<file path="config.mk">
export PLATFORM = asap7
export DESIGN_NAME = serial_byte_loader
export DESIGN_NICKNAME = d
export VERILOG_FILES = /design/src/rtl/serial_byte_loader.sv
export SDC_FILE = /design/constraint.sdc
export NUM_CORES = 1
export LEC_CHECK = 0
export BUFFER_PORTS_ARGS = -buffer_cell BUFx2_ASAP7_75t_R
export CORE_ASPECT_RATIO = 1.75
export CORE_UTILIZATION = 40
export CORNER = WC
export CTS_BUF_LIST = BUFx16f_ASAP7_75t_R
export DETAILED_ROUTE_END_ITERATION = 10
export GPL_ROUTABILITY_DRIVEN = 0
export PLACE_DENSITY_LB_ADDON = 0.15
export SKIP_CTS_REPAIR_TIMING = 1
export SLEW_MARGIN = 30
export SYNTH_ARGS = -nofsm -noshare
export SYNTH_HDL_FRONTEND = slang
export SYNTH_SLANG_ARGS = --single-unit
</file>
<file path="constraint.sdc">
# times in ps, capacitances in fF
create_clock -name CLK -period 340 [get_ports CLK]
set_clock_uncertainty 5 [all_clocks]
set_input_delay 17 -clock CLK [delete_from_list [all_inputs] [get_ports CLK]]
set_output_delay 17 -clock CLK [all_outputs]
set_load 5 [all_outputs]
</file>
<file path="src/rtl/serial_byte_loader.sv">
// serial_byte_loader: assembles a framed serial bit stream (start, WIDTH data,
// optional even parity, stop) into a parallel word on DATA. ENA strobes for
// one cycle per good frame; bad frames pulse FERR/PERR and leave DATA alone.
// Optional feature: define PARITY_EN to add the even-parity bit to each frame.
module serial_byte_loader #(
   parameter int unsigned WIDTH     = 8,
   parameter int unsigned MSB_FIRST = 0
) (
   input  logic             CLK,
   input  logic             RST,
   input  logic             SIN,
   input  logic             SVALID,
   output logic [WIDTH-1:0] DATA,
   output logic             ENA,
   output logic             BUSY,
   output logic             FERR,
   output logic             PERR
);

   localparam int unsigned CNT_W = $clog2(WIDTH + 1);

   typedef enum logic [1:0] {
      ST_IDLE  = 2'd0,
      ST_SHIFT = 2'd1,
      ST_PAR   = 2'd2,
      ST_STOP  = 2'd3
   } state_e;

   state_e             state_q, state_d;
   logic [CNT_W-1:0]   cnt_q, cnt_d;
   logic [WIDTH-1:0]   shift_q, shift_d;
   logic [WIDTH-1:0]   data_q, data_d;
   logic               ena_q, ena_d;
   logic               ferr_q, ferr_d;
   logic               busy_q, busy_d;
`ifdef PARITY_EN
   logic               perr_q, perr_d;
   logic               pend_q, pend_d;
`endif

   // Next-state, datapath and strobe computation
   always_comb begin
      state_d = state_q;
      cnt_d   = cnt_q;
      shift_d = shift_q;
      data_d  = data_q;
      ena_d   = 1'b0;
      ferr_d  = 1'b0;
`ifdef PARITY_EN
      perr_d  = 1'b0;
      pend_d  = pend_q;
`endif
      case (state_q)
         ST_IDLE: begin
            if (SVALID && !SIN) begin
               state_d = ST_SHIFT;
               cnt_d   = '0;
`ifdef PARITY_EN
               pend_d  = 1'b0;
`endif
            end
         end
         ST_SHIFT: begin
            if (SVALID) begin
               // Shifting in from one end leaves the first bit at the far end
               if (MSB_FIRST != 0) shift_d = {shift_q[WIDTH-2:0], SIN};
               else                shift_d = {SIN, shift_q[WIDTH-1:1]};
               cnt_d = cnt_q + CNT_W'(1);
               if (cnt_q == CNT_W'(WIDTH - 1)) begin
`ifdef PARITY_EN
                  state_d = ST_PAR;
`else
                  state_d = ST_STOP;
`endif
               end
            end
         end
`ifdef PARITY_EN
         ST_PAR: begin
            if (SVALID) begin
               pend_d  = ^{shift_q, SIN};
               state_d = ST_STOP;
            end
         end
`endif
         ST_STOP: begin
            if (SVALID) begin
               state_d = ST_IDLE;
               if (!SIN) begin
                  ferr_d = 1'b1;
`ifdef PARITY_EN
               end else if (pend_q) begin
                  perr_d = 1'b1;
`endif
               end else begin
                  data_d = shift_q;
                  ena_d  = 1'b1;
               end
            end
         end
         default: state_d = ST_IDLE;
      endcase
      busy_d = (state_d != ST_IDLE);
   end

   // State and registered outputs; synchronous reset has priority
   always_ff @(posedge CLK) begin
      if (RST) begin
         state_q <= ST_IDLE;
         cnt_q   <= '0;
         shift_q <= '0;
         data_q  <= '0;
         ena_q   <= 1'b0;
         ferr_q  <= 1'b0;
         busy_q  <= 1'b0;
`ifdef PARITY_EN
         perr_q  <= 1'b0;
         pend_q  <= 1'b0;
`endif
      end else begin
         state_q <= state_d;
         cnt_q   <= cnt_d;
         shift_q <= shift_d;
         data_q  <= data_d;
         ena_q   <= ena_d;
         ferr_q  <= ferr_d;
         busy_q  <= busy_d;
`ifdef PARITY_EN
         perr_q  <= perr_d;
         pend_q  <= pend_d;
`endif
      end
   end

   assign DATA = data_q;
   assign ENA  = ena_q;
   assign BUSY = busy_q;
   assign FERR = ferr_q;
`ifdef PARITY_EN
   assign PERR = perr_q;
`else
   assign PERR = 1'b0;
`endif

endmodule

</file>
==> impl_metrics.env, run 1 <==
export IMPL_cp_slowest_cell="OR4x1"
export IMPL_fin_crit_sh_pct=89.1
export IMPL_fillers=213
export IMPL_drcViolationCount=0
export IMPL_clockBufferDepth=2
export IMPL_required_ps=361
export IMPL_yosysTopAreaCellShare_pct=41.8
export IMPL_ys_ff_latch=24
export IMPL_holdCritPathClass="primary input to register"
export IMPL_drtIter0Drc=52
export IMPL_multi_input_area_um2=7.54
export IMPL_crit_family="simple AND/OR/NAND/NOR gates"
export IMPL_grt_max_degree=14
export IMPL_pin_count=16
export IMPL_num_rows=31
export IMPL_hold_viol_final=0
export IMPL_outcome="complete, no violations"
export IMPL_die_w_um=6.89
export IMPL_total_power_mw=0.154
export IMPL_final_common_cell="DFFHQNx1"
export IMPL_nets=130
export IMPL_crit_fanout=9
export IMPL_cts_tree="built"
export IMPL_period_minus_slack_ps=303
export IMPL_synth_largest_area_cell="DFFHQNx1"
export IMPL_routed_via_density=5.63
export IMPL_max_cap_violations=0
export IMPL_maxSlewHeadroom_pct=56.0
export IMPL_cts_made_buffers=3
export IMPL_crit_arrival_ps=324
export IMPL_p_per_area_mw_per_mm2=7880
export IMPL_grt_pass1_wl_um=466
export IMPL_register_area_um2=7.00
export IMPL_cp_buffers_inverters=0
export IMPL_clk_insertion_delay_late_ps=51
export IMPL_yosys_top_cells_area="DFFHQNx1, AOI211x1, AND5x1"
export IMPL_endpoint_kind="register"
export IMPL_wl_per_cell_um=1.49
export IMPL_clock_sinks=24
export IMPL_grt_pass1_vias=1019
export IMPL_maxSlewViolCount=0
export IMPL_syn_num_nets=122
export IMPL_peakVddDrop_v=0.00422
export IMPL_yosysWarnings=1
export IMPL_initial_utilization_pct=41.2
export IMPL_via_count=1053
export IMPL_holdWs_ps=5.95
export IMPL_max_freq_mhz=3300
export IMPL_syn_inst=118
export IMPL_critPathKind="register to register"
export IMPL_cts_htree_levels=1
export IMPL_port_buffer_count=14
export IMPL_area_growth_synth_to_final_pct=16.6
export IMPL_clk_pin_slew_ps=16
export IMPL_worstPathCellList="OR4x1, AOI211x1"
export IMPL_p_leak_nw=220
export IMPL_overflow=0
export IMPL_wirelength_um=278
export IMPL_synth_area_per_cell_um2=0.142
export IMPL_drive_above_1_share_pct=31.2
export IMPL_rsz0062_at_grt="no"
export IMPL_worstMarginPinSlew_ps=141
export IMPL_ant_nets=0
export IMPL_final_cell_mix="DFFHQNx1, INVx1, BUFx2, AOI211x1, AND5x1"
export IMPL_grt_usage_pct=5.05
export IMPL_dieArea_um2=72.8
export IMPL_clockRootBuffer="BUFx16f"
export IMPL_synth_cell_types=23
export IMPL_fin_tns_setup_ps=0
export IMPL_first_pass_iters=2
export IMPL_core_area_um2=40.7
export IMPL_mappedNetlistArea_um2=16.8
export IMPL_setup_viol=0
export IMPL_die_h_um=10.6
export IMPL_n_antenna_cell=0
export IMPL_yosysSeqAreaShare_pct=41.8
export IMPL_start_kind="register"
export IMPL_postPlaceCellArea_um2=18.5
export IMPL_cp_slowest_stage_delay_ps=120
export IMPL_hpwlAfterDp_um=213
export IMPL_stdcell_area_um2=19.5
[synthesized netlist by cell type]
master and count:
OR3x1 5, NOR3x1 1, DFFHQNx1 24, AND2x2 2, INVx1 20, OR5x1 1
AO21x1 1, BUFx6f 3, AND2x4 1, BUFx3 4, OA21x2 7, AOI211x1 14
TIELOx1 1, AND4x1 1, AND5x1 9, AO31x2 1, AND3x1 1, BUFx2 7
NAND2x2 1, OA211x2 5, AOI221x1 2, NOR2x1 5, OR4x1 2
[cell families (layout without fill, tap and decap cells)]
group | after synthesis | in the layout | share of synthesized area, %
buffers and inverters | 34 | 41 | 13.0
AOI/OAI and AO/OA | 30 | 30 | 26.7
and+or+nand+nor | 29 | 29 | 18.3
DFF | 24 | 24 | 41.8
other | 1 | 1 | 0.261
[stage by stage]
step	utilization [%]	instances	worst slack, ps
global route	48.0	187	22.2
floorplan	-	118	46.8
finish	48.0	187	36.9
CTS	48.0	187	7.69
global placement	45.5	183	25.2
detailed placement	45.5	183	18.8
[worst paths after layout]
kind | slack, ps | cells after the start | start | endpoint
worst max-delay path | 37 | 2 | state_q[1]$_SDFF_PP0_ | DATA[0]$_SDFFE_PP0P_
worst max register to register | 37 | 2 | state_q[1]$_SDFF_PP0_ | DATA[0]$_SDFFE_PP0P_
worst min-delay path | 6 | 2 | RST | shift_q[1]$_SDFFE_PP0P_
worst min register to register | 80 | 1 | DATA[4]$_SDFFE_PP0P_ | DATA[4]$_SDFFE_PP0P_
[power breakdown]
group | switching [mW] | internal [mW] | leakage [nW] | total (mW)
registers | 0.00172 | 0.0686 | 61.5 | 0.0704
clock network | 0.0232 | 0.0484 | 21.9 | 0.0716
logic | 0.00720 | 0.00457 | 136 | 0.0119
total | 0.0321 | 0.122 | 220 | 0.154
[worst reg2reg max path, stage delays in order, from the launching register on]
cell and delay [ps]:
DFFHQNx1 120, OR4x1 122, AOI211x1 32
[state kept, by name, summed over array words and instances (netlist names)]
register  cells
DATA          8
shift_q       8
cnt_q         4
BUSY          1
ENA           1
FERR          1
state_q       1
[layer usage]
layer  global-route usage [%]  share of wire [%]  routed length [µm]
M7                          0                  0                   0
M6                          0                  0                   0
M5                       2.39                3.2                   9
M4                       1.40                4.3                  12
M3                       11.0                 54                 150
M2                       9.68                 38                 105
[area by class of cell]
| class | count | share of cell area, % |
|---|---|---|
| tie | 1 | 0.224 |
| multi-input combinational | 59 | 38.6 |
| sequential | 24 | 35.8 |
| clock buffer | 3 | 4.93 |
| inverter | 20 | 4.55 |
| clock inverter | 1 | 0.299 |
| timing repair buffer | 17 | 6.34 |
| tap | 62 | 9.25 |
Power figures use the tool's default switching activity.
==> run 2, diff against run 1 <==
ABC_AREA = 1   (was unset)
clock period = 290 ps   (was 340 ps; I/O delays follow)
==> impl_metrics.env, run 2 <==
export IMPL_first_pass_iters=3
export IMPL_yosysTopAreaCellShare_pct=41.8
export IMPL_start_kind="register"
export IMPL_cts_tree="built"
export IMPL_clk_insertion_delay_late_ps=51
export IMPL_fin_cells=221
export IMPL_max_cap_violations=0
export IMPL_multi_input_area_um2=7.89
export IMPL_pwr_share_clk_pct=45.8
export IMPL_max_freq_mhz=3520
export IMPL_overflow=0
export IMPL_grt_max_degree=19
export IMPL_period_minus_slack_ps=284
export IMPL_cp_slowest_stage_delay_ps=105
export IMPL_p_switching_mw=0.0406
export IMPL_synth_largest_area_cell="DFFHQNx1"
export IMPL_maxSlewHeadroom_pct=54.7
export IMPL_fillers=206
export IMPL_n_antenna_cell=0
export IMPL_cp_buffers_inverters=3
export IMPL_mappedNetlistArea_um2=16.7
export IMPL_fin_crit_sh_pct=98.1
export IMPL_wl_per_cell_um=1.24
export IMPL_drcViolationCount=0
export IMPL_clk_pin_slew_ps=16
export IMPL_required_ps=271
export IMPL_place_inst=215
export IMPL_cp_common_cell="BUFx2"
export IMPL_hold_viol_final=0
export IMPL_final_common_cell="INVx1"
export IMPL_synth_area_per_cell_um2=0.123
export IMPL_yosysMostFrequentCell="INVx1"
export IMPL_grt_pass1_vias=1104
export IMPL_die_w_um=6.89
export IMPL_dieArea_um2=72.7
export IMPL_internal_power_mw=0.144
export IMPL_via_count=1070
export IMPL_grtUsagem4_pct=0.784
export IMPL_grt_busiest_layer="M3"
export IMPL_grt_usage_pct=4.78
export IMPL_ys_ff_latch=24
export IMPL_holdWs_ps=11.4
export IMPL_port_buffer_count=14
export IMPL_yosys_top_cells_area="DFFHQNx1, AOI21x1, INVx1"
export IMPL_peakVddDrop_v=0.00412
export IMPL_netSwitchingFraction_pct=22.0
export IMPL_register_area_um2=7.01
export IMPL_wirelength_um=274
export IMPL_core_area_um2=40.7
export IMPL_area_growth_synth_to_final_pct=26.0
export IMPL_p_per_area_mw_per_mm2=8770
export IMPL_grt_pass1_wl_um=455
export IMPL_routed_via_density=4.84
export IMPL_p_leak_nw=262
export IMPL_clock_sinks=24
export IMPL_pin_count=16
export IMPL_yosysWarnings=1
export IMPL_holdCritPathClass="primary input to register"
export IMPL_final_cell_mix="INVx1, AOI21x1, DFFHQNx1, BUFx2, NAND2x1"
export IMPL_outcome="complete, no violations"
export IMPL_ant_nets=0
export IMPL_ys_top_cells_by_count="INVx1, AOI21x1, DFFHQNx1"
export IMPL_die_h_um=10.6
export IMPL_ys_flop_type="DFFHQNx1"
export IMPL_layout_setup_ws_ps=5.52
export IMPL_clockBufferDepth=2
export IMPL_worstMarginPinSlew_ps=145
export IMPL_crit_fanout=3
export IMPL_drive_above_1_share_pct=27.0
export IMPL_syn_inst=136
export IMPL_crit_family="buffers and inverters"
export IMPL_cts_htree_levels=1
export IMPL_grtUsagem2_pct=9.17
export IMPL_clockRootBuffer="BUFx16f"
export IMPL_cts_made_buffers=3
export IMPL_total_power_mw=0.185
export IMPL_crit_arrival_ps=265
export IMPL_initial_utilization_pct=41.1
export IMPL_p_comb_share_pct=9.3
export IMPL_maxSlewViolCount=0
export IMPL_hpwlAfterDp_um=210
export IMPL_nets=164
export IMPL_drtIter0Drc=17
export IMPL_worstPathCellList="INVx3, BUFx2, BUFx2"
export IMPL_num_rows=31
export IMPL_m3_usage_pct=10.5
export IMPL_yosysSeqAreaShare_pct=41.8
export IMPL_sequentialPowerShare_pct=44.9
export IMPL_dp_slack_ps=-2.62
export IMPL_setup_viol=0
export IMPL_syn_num_nets=140
export IMPL_endpoint_kind="primary output"
export IMPL_async_reset_ff_share_pct=0
export IMPL_cp_slowest_cell="DFFHQNx2"
export IMPL_critPathKind="register to primary output"
export IMPL_synth_cell_types=19
## run 2: changes by cell type in the layout (fill, tap and decap cells not counted), sizes merged, moves of 4 or more
cell    previous run  this run
NAND2              1        15
INV               21        31
BUF               20        26
AOI21              0        25
AOI211            14         0
OA211              5         0
AO21               1         8
AND5               9         0
OR3                5         9
## run 2: final timing paths
path / from / endpoint / slack, ps / cells past startpoint
max reg2reg: BUSY$_SDFF_PP0_ / cnt_q[1]$_SDFFE_PP0P_ / 6 / 5
max: BUSY$_SDFF_PP0_ / BUSY / 6 / 3
min reg2reg: DATA[1]$_SDFFE_PP0P_ / DATA[1]$_SDFFE_PP0P_ / 93 / 2
min: SVALID / state_q[1]$_SDFF_PP0_ / 11 / 3
## run 2: metrics by stage
stage	util (%)	instance area, µm²	setup TNS, ps
finish	51.8	21.1	0
global route	51.8	21.1	-2.13
CTS	50.8	20.7	-4.88
detailed placement	48.3	19.7	-10.6
global placement	48.3	19.7	-0.729
floorplan	-	16.7	-111
## run 2: metal layers
layer | routed length, µm | part of all wire [%]
M2 | 100 | 36
M3 | 156 | 57
M4 | 4 | 1.5
M5 | 13 | 4.7
M6 | 0 | 0
M7 | 0 | 0
## run 2: cell families (layout without fill, tap and decap cells)
group / count (synthesis) / after routing / synth area share (%)
other: 1 / 1 / 0.262
AO/OA/AOI/OAI: 43 / 43 / 27.9
AND/OR/NAND/NOR: 33 / 34 / 18.4
flip-flops: 24 / 24 / 41.8
buffers and inverters: 35 / 57 / 11.6
## run 2: power groups by stage
stage	clock network, mW	registers, mW	logic, mW
2_1_floorplan	0	0.0847	0.0131
3_3_place_gp	0	0.0850	0.0157
3_5_place_dp	0	0.0851	0.0159
4_1_cts	0.0859	0.0831	0.0159
5_1_grt	0.0879	0.0830	0.0183
6_report	0.0846	0.0830	0.0173
## run 2: cell type report
cell class	count	area share, %
clock buffer	3	4.57
clock inverter	1	0.277
inverter	30	6.51
multi-input combinational	77	37.4
sequential	24	33.3
tap	62	8.58
tie	1	0.208
timing repair buffer	23	9.13
## run 2: worst register-to-register path: cells and delay by family, from the launching register on
| kind | cells | stage delay [ps] |
|---|---|---|
| flip-flops | 1 | 105 |
| buffers and inverters | 2 | 82 |
| AO/OA/AOI/OAI | 2 | 53 |
| AND/OR/NAND/NOR | 1 | 16 |
==> run 3, diff against run 2 <==
CORE_ASPECT_RATIO = 0.75   (was 1.75)
CORE_MARGIN = 1   (was unset)
clock period = 320 ps   (was 290 ps; I/O delays follow)
==> impl_metrics.env, run 3 (synthesis gave the netlist of run 2 again) <==
export IMPL_required_ps=342
export IMPL_crit_family="flip-flops"
export IMPL_clock_sinks=24
export IMPL_final_common_cell="INVx1"
export IMPL_nets=160
export IMPL_die_w_um=9.47
export IMPL_die_h_um=7.60
export IMPL_wirelength_um=269
export IMPL_cp_slowest_cell="DFFHQNx1"
export IMPL_rsz0062_at_grt="yes"
export IMPL_drtIter0Drc=15
export IMPL_drcViolationCount=0
export IMPL_cp_slowest_stage_delay_ps=111
export IMPL_pin_count=16
export IMPL_fillers=213
export IMPL_cp_buffers_inverters=1
export IMPL_max_cap_violations=0
export IMPL_outcome="complete, no violations"
export IMPL_num_rows=20
export IMPL_fin_tns_setup_ps=0
export IMPL_grt_max_degree=19
export IMPL_worstMarginPinSlew_ps=151
export IMPL_initial_utilization_pct=41.9
export IMPL_p_leak_nw=245
export IMPL_total_power_mw=0.167
export IMPL_area_growth_synth_to_final_pct=18.6
export IMPL_fin_crit_sh_pct=97.3
export IMPL_clockRootBuffer="BUFx16f"
export IMPL_cts_htree_levels=1
export IMPL_maxSlewHeadroom_pct=52.8
export IMPL_holdCritPathClass="primary input to register"
export IMPL_cp_common_cell="AOI21x1"
export IMPL_first_pass_iters=2
export IMPL_peakVddDrop_v=0.00346
export IMPL_clk_insertion_delay_late_ps=51
export IMPL_n_antenna_cell=0
export IMPL_crit_arrival_ps=333
export IMPL_dp_slack_ps=0.804
export IMPL_critPathKind="register to register"
export IMPL_final_cell_mix="INVx1, AOI21x1, DFFHQNx1, BUFx2, NAND2x1"
export IMPL_p_per_area_mw_per_mm2=8410
export IMPL_grt_pass1_vias=967
export IMPL_grt_pass1_wl_um=427
export IMPL_overflow=0
export IMPL_core_area_um2=39.9
export IMPL_drive_above_1_share_pct=23.9
export IMPL_crit_fanout=5
export IMPL_fin_util_pct=49.6
export IMPL_cts_tree="built"
export IMPL_period_minus_slack_ps=311
export IMPL_setup_viol=0
export IMPL_maxSlewViolCount=0
export IMPL_cts_made_buffers=3
export IMPL_via_count=1051
export IMPL_port_buffer_count=14
export IMPL_grt_usage_pct=4.66
export IMPL_hpwlAfterDp_um=201
export IMPL_routed_via_density=5.39
export IMPL_hold_viol_final=0
export IMPL_ant_nets=0
export IMPL_dieArea_um2=71.9
export IMPL_start_kind="register"
export IMPL_layout_setup_ws_ps=8.77
export IMPL_wl_per_cell_um=1.38
export IMPL_worstPathCellList="NAND2x2, AOI21x1, INVx1, NAND2x1, AOI21x1"
export IMPL_clockBufferDepth=2
export IMPL_max_freq_mhz=3210
export IMPL_clk_pin_slew_ps=16
export IMPL_endpoint_kind="register"
-- run 3: final cells by class --
cell class                      count  area [µm²]  area share (%)
Clock buffer                        3       0.962            4.85
Multi-Input combinational cell     77        7.83            39.5
Sequential cell                    24        7.00            35.3
Timing Repair Buffer               19        1.39            6.99
Tap cell                           40        1.17            5.88
Inverter                           30        1.37            6.91
Clock inverter                      1      0.0729           0.368
Tie cell                            1      0.0437           0.221
-- run 3: final timing paths --
kind,to,slack (ps),depth (start not counted),start
min,state_q[1]$_SDFF_PP0_,11,3,SVALID
max,cnt_q[3]$_SDFFE_PP0P_,9,5,state_q[1]$_SDFF_PP0_
min reg2reg,DATA[3]$_SDFFE_PP0P_,93,2,DATA[3]$_SDFFE_PP0P_
max reg2reg,cnt_q[3]$_SDFFE_PP0P_,9,5,state_q[1]$_SDFF_PP0_
-- run 3: metal layers --
layer  routed length, µm  global-route usage (%)
M3                   105                    7.60
M6                     0                       0
M4                    21                    2.36
M5                     5                    1.02
M2                   136                    12.0
M7                     0                       0
-- run 3: per-stage QoR --
step | instances | hold slack, ps | instance area [µm²]
finish | 195 | 10.8 | 19.8
global route | 195 | 14.3 | 19.8
CTS | 194 | 10.1 | 19.7
detailed placement | 190 | 65.7 | 18.7
global placement | 190 | 65.7 | 18.7
floorplan | 136 | 24.1 | 16.7
-- run 3: tightest hold or removal path: stages --
cell	delay, ps
BUFx2	32
NAND2x1	23
AOI21x1	14
-- run 3: where the power goes --
part	switching, mW	internal, mW	total (mW)
clock network	0.0258	0.0518	0.0776
logic	0.00898	0.00481	0.0139
registers	0.00206	0.0732	0.0753
total	0.0368	0.130	0.167
